File: src/rtl/fetch_sequencer.sv
// Byte-serial instruction fetch: assembles a big-endian 32-bit word from four byte reads,
// presents it to decode with a valid/ready handshake and honours redirects at any time.
module fetch_sequencer #(
    parameter int unsigned           WIDTH    = 32,
    parameter logic [WIDTH-1:0]      RESET_PC = '0
) (
    input  logic             clk,
    input  logic             rst,
    input  logic             fetch_en,
    output logic             mem_rd,
    output logic [WIDTH-1:0] mem_addr,
    input  logic [7:0]       mem_rdata,
    input  logic             redirect,
    input  logic [WIDTH-1:0] redirect_pc,
    output logic             instr_valid,
    input  logic             instr_ready,
    output logic [31:0]      instr,
    output logic [WIDTH-1:0] instr_pc
);

    typedef enum logic [1:0] {
        StFetch,
        StLast,
        StValid
    } state_e;

    state_e           state_q, state_d;
    logic [1:0]       cnt_q, cnt_d;
    logic [WIDTH-1:0] pc_q, pc_d;
    logic [31:0]      instr_q, instr_d;
    logic             rd_c;
    logic             valid_c;
    logic [WIDTH-1:0] addr_c;

    always_comb begin
        state_d = state_q;
        cnt_d   = cnt_q;
        pc_d    = pc_q;
        instr_d = instr_q;
        rd_c    = 1'b0;
        valid_c = 1'b0;
        addr_c  = pc_q;

        unique case (state_q)
            StFetch: begin
                // A started fetch (cnt != 0) runs to completion without fetch_en.
                if ((cnt_q != 2'd0) || fetch_en) begin
                    rd_c   = 1'b1;
                    addr_c = pc_q + WIDTH'(cnt_q);
                    cnt_d  = cnt_q + 2'd1;
                    if (cnt_q == 2'd3) begin
                        state_d = StLast;
                    end
                end
                // Data returned this cycle belongs to the read issued at cnt_q - 1.
                case (cnt_q)
                    2'd1:    instr_d[31:24] = mem_rdata;
                    2'd2:    instr_d[23:16] = mem_rdata;
                    2'd3:    instr_d[15:8]  = mem_rdata;
                    default: ;
                endcase
            end
            StLast: begin
                instr_d[7:0] = mem_rdata;
                cnt_d        = 2'd0;
                state_d      = StValid;
            end
            StValid: begin
                valid_c = 1'b1;
                if (instr_ready) begin
                    pc_d    = pc_q + WIDTH'(4);
                    state_d = StFetch;
                end
            end
            default: begin
                state_d = StFetch;
                cnt_d   = 2'd0;
            end
        endcase

        // Redirect wins over the handshake; a word handed over this cycle still counts.
        if (redirect) begin
            pc_d    = redirect_pc & ~WIDTH'(3);
            cnt_d   = 2'd0;
            state_d = StFetch;
        end
    end

    always_ff @(posedge clk) begin
        if (rst) begin
            state_q <= StFetch;
            cnt_q   <= 2'd0;
            pc_q    <= RESET_PC;
            instr_q <= 32'd0;
        end else begin
            state_q <= state_d;
            cnt_q   <= cnt_d;
            pc_q    <= pc_d;
            instr_q <= instr_d;
        end
    end

    // Outputs are forced to their reset values for the whole time rst is high.
    always_comb begin
        mem_rd      = rd_c & ~rst;
        mem_addr    = rst ? RESET_PC : addr_c;
        instr_valid = valid_c & ~rst;
        instr       = rst ? 32'd0 : instr_q;
        instr_pc    = rst ? RESET_PC : pc_q;
    end

endmodule

File: config.mk
export PLATFORM = ihp-sg13g2
export DESIGN_NAME = fetch_sequencer
export DESIGN_NICKNAME = d
export VERILOG_FILES = /design/src/rtl/fetch_sequencer.sv
export SDC_FILE = /design/constraint.sdc
export NUM_CORES = 1
export LEC_CHECK = 0
export BUFFER_PORTS_ARGS = -buffer_cell sg13g2_buf_2
export CELL_PAD_IN_SITES_DETAIL_PLACEMENT = 1
export CELL_PAD_IN_SITES_GLOBAL_PLACEMENT = 1
export CORE_ASPECT_RATIO = 1.25
export CORE_MARGIN = 22
export CORE_UTILIZATION = 40
export CTS_CLUSTER_SIZE = 6
export DETAILED_ROUTE_END_ITERATION = 8
export PLACE_DENSITY = 0.87
export SYNTH_ARGS = -nofsm -noshare
export SYNTH_HDL_FRONTEND = slang
export SYNTH_SLANG_ARGS = --single-unit
File: constraint.sdc
create_clock -name clk -period 1.6 [get_ports clk]
set_clock_uncertainty 0.15 [all_clocks]
set_input_delay 0.24 -clock clk [delete_from_list [all_inputs] [get_ports clk]]
set_output_delay 0.24 -clock clk [all_outputs]
set_load 0.02 [all_outputs]
Yosys cells after proc, flatten, opt, wreduce, memory -nomap -nowiden
Index checks and enable logic that the tools add are counted.

word-level totals
  bits in registers = 68
  input port bits = 45
  output and inout port bits = 98

operators by class
  add/subtract/negate cells = 3
  equality and inequality tests = 8
  mux-type cells = 17
  bitwise logic cells = 4
  reduce and logical (&&, ||, !) cells = 13

operators by type and width
  cell                                                              number
  32-bit two-way mux                                                8
  32-bit by 2-bit adder with 32-bit output                          1
  32-bit by 3-bit adder with 32-bit output (second input constant)  1
  2-bit AND reduction                                               6
  2-bit two-way mux                                                 4
  2-bit == test (second input constant)                             3
  2-bit != test (second input constant)                             3
  2-bit case mux with 3 select lines                                1
  2-bit nonzero test                                                3
  2-bit by 1-bit == test with 1-bit output (second input constant)  2
  2-bit case mux with 2 select lines                                1
  1-bit two-way mux                                                 3
  3-bit AND reduction                                               1
  2-bit by 1-bit adder with 2-bit output (second input constant)    1
  1-bit bitwise AND                                                 2
  2-bit zero test                                                   1
  1-bit NOT                                                         2
  2-bit OR reduction                                                1
  1-bit logical OR                                                  1

Longest topological paths before layout
Gate-level depths: netlist of run 1.

  word-level depth = 5
  gate-level depth with buffers = 9
  mapped depth without buffers = 5

Worst setup path after synthesis of run 1
Ideal clock, no wire load.

  path kind = reg2reg
  start = reg pc_q[11]
  end = reg pc_q[18]
  arrival = 1.054 ns
  required time = 1.322 ns
  path slack = 0.268 ns
  cell stages (with the launch flop) = 8
  buffers on the path = 2
  period minus slack after synthesis = 1.332 ns
  cell sequence = dfrbpq_1 and4_1 nand3_1 buf_1 buf_4 nor4_1 xnor2_1 a21oi_1

between the ends
  word-level cells in the longest chain between the ends = 4

ends and longest elaborated chain
  item                                      RTL line  text
  from (decl)                               29        logic [WIDTH-1:0] pc_q, pc_d;
  from (signal assigned)                    98        pc_q <= pc_d;
  32-bit by 3-bit adder with 32-bit output  71        pc_d = pc_q + WIDTH'(4);
  32-bit two-way mux                        70        if (instr_ready) begin
  32-bit two-way mux                        44        unique case (state_q)
  32-bit two-way mux                        82        if (redirect) begin

No other way between the ends. The select of a mux whose other input is x is not followed.
A chain may end at the register's enable or synchronous reset.

Worst setup path after layout of run 1
  start = reg pc_q[6]
  end = reg pc_q[22]

The elaborated chain is that of the path after synthesis.

==> results of run 1 <==
-- final cells by class --
type	count	area (sq um)
tie	68	494
sequential	66	3230
inverter	11	59.9
timing repair buffer	210	2040
multi-input combinational	341	3290
fill	1234	7670
clock buffer	17	749
clock inverter	14	76.2
-- layer usage --
metal / up-vias / global-route usage [%]
Metal1: 2040 / -
Metal5: - / 0
Metal4: 2 / 0.146
Metal2: 1764 / 24.9
Metal3: 70 / 11.0
-- worst reg2reg max path, stage delays in order (launching register included) --
cell and delay (ns):
dfrbpq_1 0.21, nand4_1 0.12, buf_2 0.13, or3_2 0.24, buf_4 0.12, nor4_2 0.15, xnor2_1 0.15, a21oi_1 0.11
-- sequential cells by signal, indices dropped and copies added, names as in the netlist --
signal	flops
cnt_q	2
instr_q	32
state_q	2
pc_q	30
-- power by group --
part           internal [uW]  switching [uW]  total [uW]
clock                   1520             633        2150
sequential              2300            38.5        2340
combinational            164             216         380
total                   3990             888        4870
-- cell usage after synthesis, types with 2 or more instances --
master,n,area (sq um)
nand2_1,86,624
dfrbpq_1,66,3230
a21oi_1,64,581
buf_1,63,457
nor2b_1,54,490
o21ai_1,23,209
nor2_1,20,145
xnor2_1,20,290
inv_1,11,59.9
nor3_1,11,99.8
nor4_1,9,98.0
nor4_2,9,196
nand3_1,6,54.4
nand4_1,5,54.4
nor3_2,5,81.6
xor2_1,5,72.6
buf_4,3,43.5
nand2b_1,3,27.2
nand3b_1,3,38.1
or2_1,3,27.2
or3_1,3,38.1
or4_1,3,43.5
a21o_1,2,25.4
and2_1,2,18.1
buf_8,2,47.2
-- worst paths after layout --
| kind | start | endpoint | slack, ns | cells after the start |
|---|---|---|---|---|
| worst max-delay path | pc_q[6] | pc_q[22] | 0.09 | 7 |
| worst min-delay path | mem_rdata[7] | instr_q[31] | 0.01 | 3 |
| worst max register to register | pc_q[6] | pc_q[22] | 0.09 | 7 |
| worst min register to register | instr_q[10] | instr_q[10] | 0.14 | 2 |
-- metrics by stage --
stage	power (uW)	area (sq um)	util (%)	hold WS, ns	setup WS, ns
2_1_floorplan	2550	7670	-	0.126	0.268
3_3_place_gp	2680	8690	49.3	0.132	0.136
3_5_place_dp	2690	8690	49.3	0.137	0.0903
4_1_cts	4900	9930	56.3	0.00250	0.0163
5_1_grt	5030	9950	56.5	0.00847	-0.000988
6_report	4870	9950	56.5	0.0143	0.0852
-- kinds of logic after synthesis --
kind of cell / count (synthesis)
AO/OA/AOI/OAI: 89
XOR/XNOR: 25
buffers and inverters: 81
flip-flops: 66
multiplexers: 1
other: 2
AND/OR/NAND/NOR: 226
-- timing repair --
action	4_1_cts	5_1_grt
setup endpoints to repair	0	4
hold endpoints to repair	30	0
hold buffers	25	0
resized for setup	0	5
==> reports/results.tsv, run 1 <==
metric	value	unit
outcome	finished with violations	
failing checks	fanout limit	
FP Rows	39	
Setup crit end kind	flop	
share of cells above drive strength 1	25.6	%
synth warn	1	
synthesized area	0.00719	sq mm
commonest register cell after synthesis	dfrbpq_1	
antenna violations before repair	0	
antenna-violating nets left	0	
Mapped Cells	490	
H-tree levels	4	
post-DR vias/cell	5.33	
Routed WL per cell	27.5	microns
XOR/XNOR Fraction of Synth Area	5.05	%
Root Driver	buf_8	
postcts setup bufs	0	
Top Metal Used	Metal5	
syn avg cell area	14.7	sq um
Slowest cell on crit path	or3_2	
# IOs	143	
die height	194	microns
worst skew pair latency	0.30	ns
Detailed Routing Iterations Pass 1	4	
Yosys cell types	34	
total grt overflow	0	
Slew HR	87.2	%
complex-gate fraction of the synthesized area	11.3	%
Max Buffers Root-to-Sink	2	
CP Class	flop to flop	
largest family of logic cells by synthesized area	simple AND/OR/NAND/NOR gates	
DR WL Metal4	482	microns
commonest non-fill, non-tap cells in the layout	148 x buf_2, 86 x nand2_1, 66 x dfrbpq_1, 66 x tiehi, 64 x a21oi_1	
Final TNS setup	0	ns
Total Wirelength	20000	microns
Worst VDD drop	7.79	mV
Fmax	660	MHz
1st-iter DRT viols	258	
Leakage	0.465	uW
placed cells	671	
Die X	164	microns
Worst Path Arrival	1.53	ns
pins over their fanout limit	1	
Worst Path Max Fanout	6	
post-detail-place hpwl	15200	microns
Final Hold Viols	0	
n_taps	0	
Num CTS Buffers	17	
Slew @ Worst Pin	0.320	ns
Clock Sinks	66	
WP buf/inv	2	
synthesis-to-layout area growth	38.4	%
Worst Path Required	1.61	ns
Antenna Diode Count	0	
CP startpoint kind	flop	
Max-Cap Viols	0	
Core Region	0.0176	sq mm
number of synthesized register bits	66	
most common cell after layout, fill and taps aside	buf_2	
Final Cycle Share	94.7	%
Max Slew Vio Count	0	
wire length on Metal2	12100	microns
number of remaining DRC errors	0	
crit path time final	1.51	ns
vias in the first global route	3994	
delay-heaviest family, CP	simple AND/OR/NAND/NOR gates	
post-synthesis sequential area ratio	45.0	%
# setup viols final	0	
CTS tree	done	
Metal3 wire len	7420	microns
largest net degree at the start of global routing	17	
clk slew on worst S/H paths	0.03	ns
Nets	760	
post-synthesis simple-gate area fraction	29.0	%
Final Non-Filler Cells	727	
Power Density	490	mW/mm^2
Initial Util	40.8	%
gp weighted congestion	0.565	
global-route wire length before repair	29700	microns
vias after detailed routing	3876	
Hold Crit Class	input port to flop	
mux cell area share after synthesis	0.252	%
total die area	0.0318	sq mm
delay of the slowest critical-path stage	0.24	ns
port bufs	138	
Total GRT Usage	8.58	%
cell breakdown of the critical path	nand4_1 > buf_2 > or3_2 > buf_4 > nor4_2 > xnor2_1 > a21oi_1	
Note: power is estimated with default switching activity, not from simulation.
==> run 2: changes to the inputs <==
--- a/config.mk
+++ b/config.mk
@@ -13,7 +13,7 @@
 export CORE_UTILIZATION = 40
 export CTS_CLUSTER_SIZE = 6
 export DETAILED_ROUTE_END_ITERATION = 8
-export PLACE_DENSITY = 0.87
+export PLACE_DENSITY_LB_ADDON = 0.1
 export SYNTH_ARGS = -nofsm -noshare
 export SYNTH_HDL_FRONTEND = slang
 export SYNTH_SLANG_ARGS = --single-unit
==> reports/results.tsv, run 2 (synthesized netlist as in run 1, its figures left out) <==
metric	value	unit
reg2reg start	pc_q[10]	
Root Driver	buf_8	
Fmax	665	MHz
final core occ	56.4	%
gp weighted congestion	0.574	
Num CTS Buffers	17	
RSZ-0062 raised after global routing	no	
post-DR vias/cell	5.11	
Die X	164	microns
CP Class	flop to flop	
delay-heaviest family, CP	simple AND/OR/NAND/NOR gates	
global-route wire length before repair	28100	microns
vias in the first global route	4062	
Max Buffers Root-to-Sink	2	
Worst Path Max Fanout	6	
CP startpoint kind	flop	
Max Slew Vio Count	0	
Worst Path Required	1.62	ns
failing checks	fanout limit	
Worst VDD drop	8.35	mV
port bufs	138	
Slowest cell on crit path	nor4_1	
cell breakdown of the critical path	and4_1 > nand3_1 > buf_2 > buf_2 > nor4_1 > xnor2_1 > a21oi_1	
Top reg by flops	instr_q	
Worst Setup SP	pc_q[10]	
commonest non-fill, non-tap cells in the layout	147 x buf_2, 86 x nand2_1, 66 x dfrbpq_1, 66 x tiehi, 64 x a21oi_1	
pre-CTS setup slack	0.114	ns
Final Non-Filler Cells	730	
Total Wirelength	18800	microns
Clock Sinks	66	
Total GRT Usage	8.02	%
hold path cells	3	
Final TNS setup	0	ns
Fillers	1241	
1st-iter DRT viols	144	
worst skew pair latency	0.29	ns
Setup crit end kind	flop	
Nets	763	
Crit path top cell by count	buf_2	
Worst path depth	7	
Regs by FF count	instr_q (32), pc_q (30)	
Antenna Diode Count	0	
Leakage	0.473	uW
# IOs	143	
Slew @ Worst Pin	0.276	ns
Max-Cap Viols	0	
Slew HR	89.0	%
Top Metal Used	Metal4	
Power Density	489	mW/mm^2
Final Cycle Share	94.0	%
Final Hold Viols	0	
r2r worst-path depth	7	
share of cells above drive strength 1	24.7	%
pins over their fanout limit	1	
vias after detailed routing	3730	
max FFs per register	32	
# setup viols final	0	
largest net degree at the start of global routing	17	
Metal3 wire len	7370	microns
number of remaining DRC errors	0	
outcome	finished with violations	
crit path time final	1.50	ns
antenna-violating nets left	0	
CTS tree	done	
final hold slack	0.00522	ns
FP Rows	39	
antenna violations before repair	0	
total die area	0.0318	sq mm
delay of the slowest critical-path stage	0.25	ns
Worst Path Arrival	1.52	ns
most common cell after layout, fill and taps aside	buf_2	
final setup margin	0.0966	ns
Initial Util	40.8	%
n_taps	0	
worst hold start	mem_rdata[7]	
WP buf/inv	2	
Detailed Routing Iterations Pass 1	4	
placed cells	671	
die height	194	microns
Core Region	0.0176	sq mm
Hold Crit Class	input port to flop	
wire length on Metal2	11300	microns
DR WL Metal4	111	microns
H-tree levels	4	
post-detail-place hpwl	14900	microns
synthesis-to-layout area growth	38.3	%
post-cts sizing count	0	
Routed WL per cell	25.7	microns
clk slew on worst S/H paths	0.03	ns
total grt overflow	0	
==> run 2: per-layer routing <==
metal | track usage, % | up-vias
Metal5 | 0 | -
Metal4 | 0 | 0
Metal3 | 11.0 | 26
Metal2 | 22.5 | 1658
Metal1 | - | 2046
==> run 2: area by class of cell <==
type | count | area (sq um) | area share (%)
repair buffers | 213 | 2050 | 20.6
inverters | 11 | 59.9 | 0.602
clock inverters | 14 | 76.2 | 0.767
flip-flops and latches | 66 | 3230 | 32.5
tie cells | 68 | 494 | 4.96
clock buffers | 17 | 749 | 7.54
multi-input cells | 341 | 3280 | 33.0
==> run 2: power breakdown <==
part	switching, uW	internal, uW
Sequential	35.9	2300
Clock	634	1520
Combinational	211	163
Total	881	3980
==> run 2: worst paths after layout <==
path / slack [ns] / end
max: 0.1 / pc_q[19]
max reg2reg: 0.1 / pc_q[19]
min: 0.005 / instr_q[15]
min reg2reg: 0.14 / instr_q[15]
==> run 2: timing repair <==
action                     4_1_cts  5_1_grt
setup endpoints to repair        0        1
hold buffers                    25        1
hold endpoints to repair        26        1
setup buffers                    0        2
==> run 2: stage by stage <==
stage / instance area (sq um) / total power (uW)
global route: 9940 / 5010
global placement: 8670 / 2680
CTS: 9910 / 4910
finish: 9940 / 4870
floorplan: 7670 / 2550
detailed placement: 8670 / 2690
==> run 2: worst reg2reg max path, stage by stage (launching register included) <==
cell,delay (ns)
dfrbpq_1,0.24
and4_1,0.16
nand3_1,0.10
buf_2,0.13
buf_2,0.13
nor4_1,0.25
xnor2_1,0.14
a21oi_1,0.08
==> run 3: changes to the inputs <==
--- a/config.mk
+++ b/config.mk
@@ -14,6 +14,7 @@
 export CTS_CLUSTER_SIZE = 6
 export DETAILED_ROUTE_END_ITERATION = 8
 export PLACE_DENSITY_LB_ADDON = 0.1
+export SETUP_SLACK_MARGIN = 0.5
 export SYNTH_ARGS = -nofsm -noshare
 export SYNTH_HDL_FRONTEND = slang
 export SYNTH_SLANG_ARGS = --single-unit
==> reports/results.tsv, run 3 (synthesized netlist as in run 1, its figures left out) <==
metric	value	unit
P_sw	1000	uW
Final Cycle Share	92.5	%
total die area	0.0318	sq mm
CP Class	flop to flop	
crit path time final	1.48	ns
pins over their fanout limit	1	
Nets	871	
global-route wire length before repair	32000	microns
Core Region	0.0176	sq mm
worst skew pair latency	0.30	ns
Top reg by flops	instr_q	
worst hold start	rst	
final core occ	74.7	%
Worst Path Max Fanout	5	
Internal	4170	uW
Total Wirelength	26100	microns
r2r worst-path depth	8	
wire length on Metal2	15900	microns
largest net degree at the start of global routing	17	
Final TNS setup	0	ns
Setup crit end kind	flop	
Routed WL per cell	31.1	microns
share of cells above drive strength 1	52.3	%
FP Rows	39	
antenna violations before repair	0	
failing checks	fanout limit	
total grt overflow	0	
pre-CTS setup slack	0.102	ns
Fmax	676	MHz
max FFs per register	32	
n_taps	0	
final hold slack	0.0171	ns
Max Slew Vio Count	0	
reg2reg start	pc_q[7]	
gp weighted congestion	0.554	
1st-iter DRT viols	279	
Clk pwr share	42.4	%
outcome	finished with violations	
hold worst-path end	instr_q[0]	
Root Driver	buf_8	
CP startpoint kind	flop	
Comb pwr share	12.0	%
H-tree levels	4	
vias in the first global route	4462	
Detailed Routing Iterations Pass 1	4	
antenna-violating nets left	0	
post-DR vias/cell	5.61	
Clock Sinks	66	
Leakage	0.328	uW
Final Hold Viols	0	
commonest non-fill, non-tap cells in the layout	99 x buf_8, 94 x buf_1, 87 x buf_2	
Antenna Diode Count	0	
DR WL Metal4	898	microns
Metal3 wire len	9280	microns
# setup viols final	0	
Regs by FF count	instr_q (32), pc_q (30)	
hold path cells	3	
FF-to-FF setup slack	0.12	ns
clk slew on worst S/H paths	0.03	ns
FF-to-FF End	pc_q[31]	
Worst VDD drop	9.45	mV
Hold Crit Class	input port to flop	
number of remaining DRC errors	0	
Slew HR	86.7	%
Fillers	1061	
synthesis-to-layout area growth	83.0	%
Worst Path Arrival	1.50	ns
vias after detailed routing	4710	
Sequential Power Share	45.6	%
Net Sw Frac	19.4	%
Num CTS Buffers	17	
Max Buffers Root-to-Sink	2	
Die X	164	microns
post-detail-place hpwl	14900	microns
Power Density	393	mW/mm^2
CTS tree	done	
Total GRT Usage	9.13	%
# IOs	143	
port bufs	138	
final setup margin	0.121	ns
Max-Cap Viols	0	
RSZ-0062 raised after global routing	yes	
die height	194	microns
Worst Path Required	1.62	ns
Slew @ Worst Pin	0.333	ns
Initial Util	40.8	%
most common cell after layout, fill and taps aside	buf_8	
==> run 3: cell types whose count changed in the layout (fill, tap and decap cells not counted), sizes merged <==
cell,delta
buf,+109
==> run 3: power by group through the flow <==
stage,combinational [uW],sequential (uW),clock (uW)
floorplan,239,2350,0
global placement,344,2360,0
detailed placement,352,2360,0
CTS,502,2350,2190
global route,662,2360,2290
finish,622,2360,2190
==> run 3: cell type report <==
cell class              count  area [sq um]  area share, %
tie cells                  68           494           3.75
multi-input cells         341          3930           29.9
clock buffers              18           757           5.75
repair buffers            321          4480           34.0
flip-flops and latches     66          3320           25.2
clock inverters            14          76.2          0.579
inverters                  11          98.0          0.745
==> run 3: worst max-delay path, cell delays in order (launching register included) <==
cell      delay (ns)
dfrbpq_2        0.19
nand4_1         0.16
buf_1           0.12
buf_1           0.08
or4_1           0.16
buf_4           0.10
nor4_2          0.16
xnor2_1         0.14
a21oi_1         0.08
==> run 3: layer usage <==
metal / share of wire [%] / global-route usage (%) / vias to the layer above
Metal5: 0 / 0 / -
Metal4: 3.4 / 0.277 / 0
Metal3: 36 / 12.0 / 142
Metal2: 61 / 26.0 / 2294
Metal1: - / - / 2274
==> run 3: worst max path at each step <==
stage | start | end | slack (ns) | cells past startpoint
3_5_place_dp | pc_q[4] | pc_q[13] | 0.10 | 6
6_report | pc_q[7] | pc_q[31] | 0.12 | 8
2_1_floorplan | pc_q[6] | pc_q[25] | 0.30 | 7
3_3_place_gp | pc_q[7] | pc_q[13] | 0.13 | 6
4_1_cts | pc_q[7] | pc_q[31] | 0.21 | 8
5_1_grt | pc_q[7] | pc_q[31] | 0.04 | 8
==> run 3: repair_timing <==
| item | CTS | global route |
|---|---|---|
| pin swaps | 61 | 51 |
| resized for setup | 188 | 143 |
| endpoints found under the setup margin | 151 | 159 |
| endpoints found under the hold margin | 28 | 0 |
| hold buffers | 26 | 0 |
| setup buffers | 59 | 50 |
==> run 3: metrics by stage <==
step           cell area [sq um]  instances  power [uW]
2_1_floorplan               7990        556        2590
3_3_place_gp                8850        672        2700
3_5_place_dp                8850        672        2710
4_1_cts                    11700        789        5050
5_1_grt                    13200        839        5310
6_report                   13200        839        5170
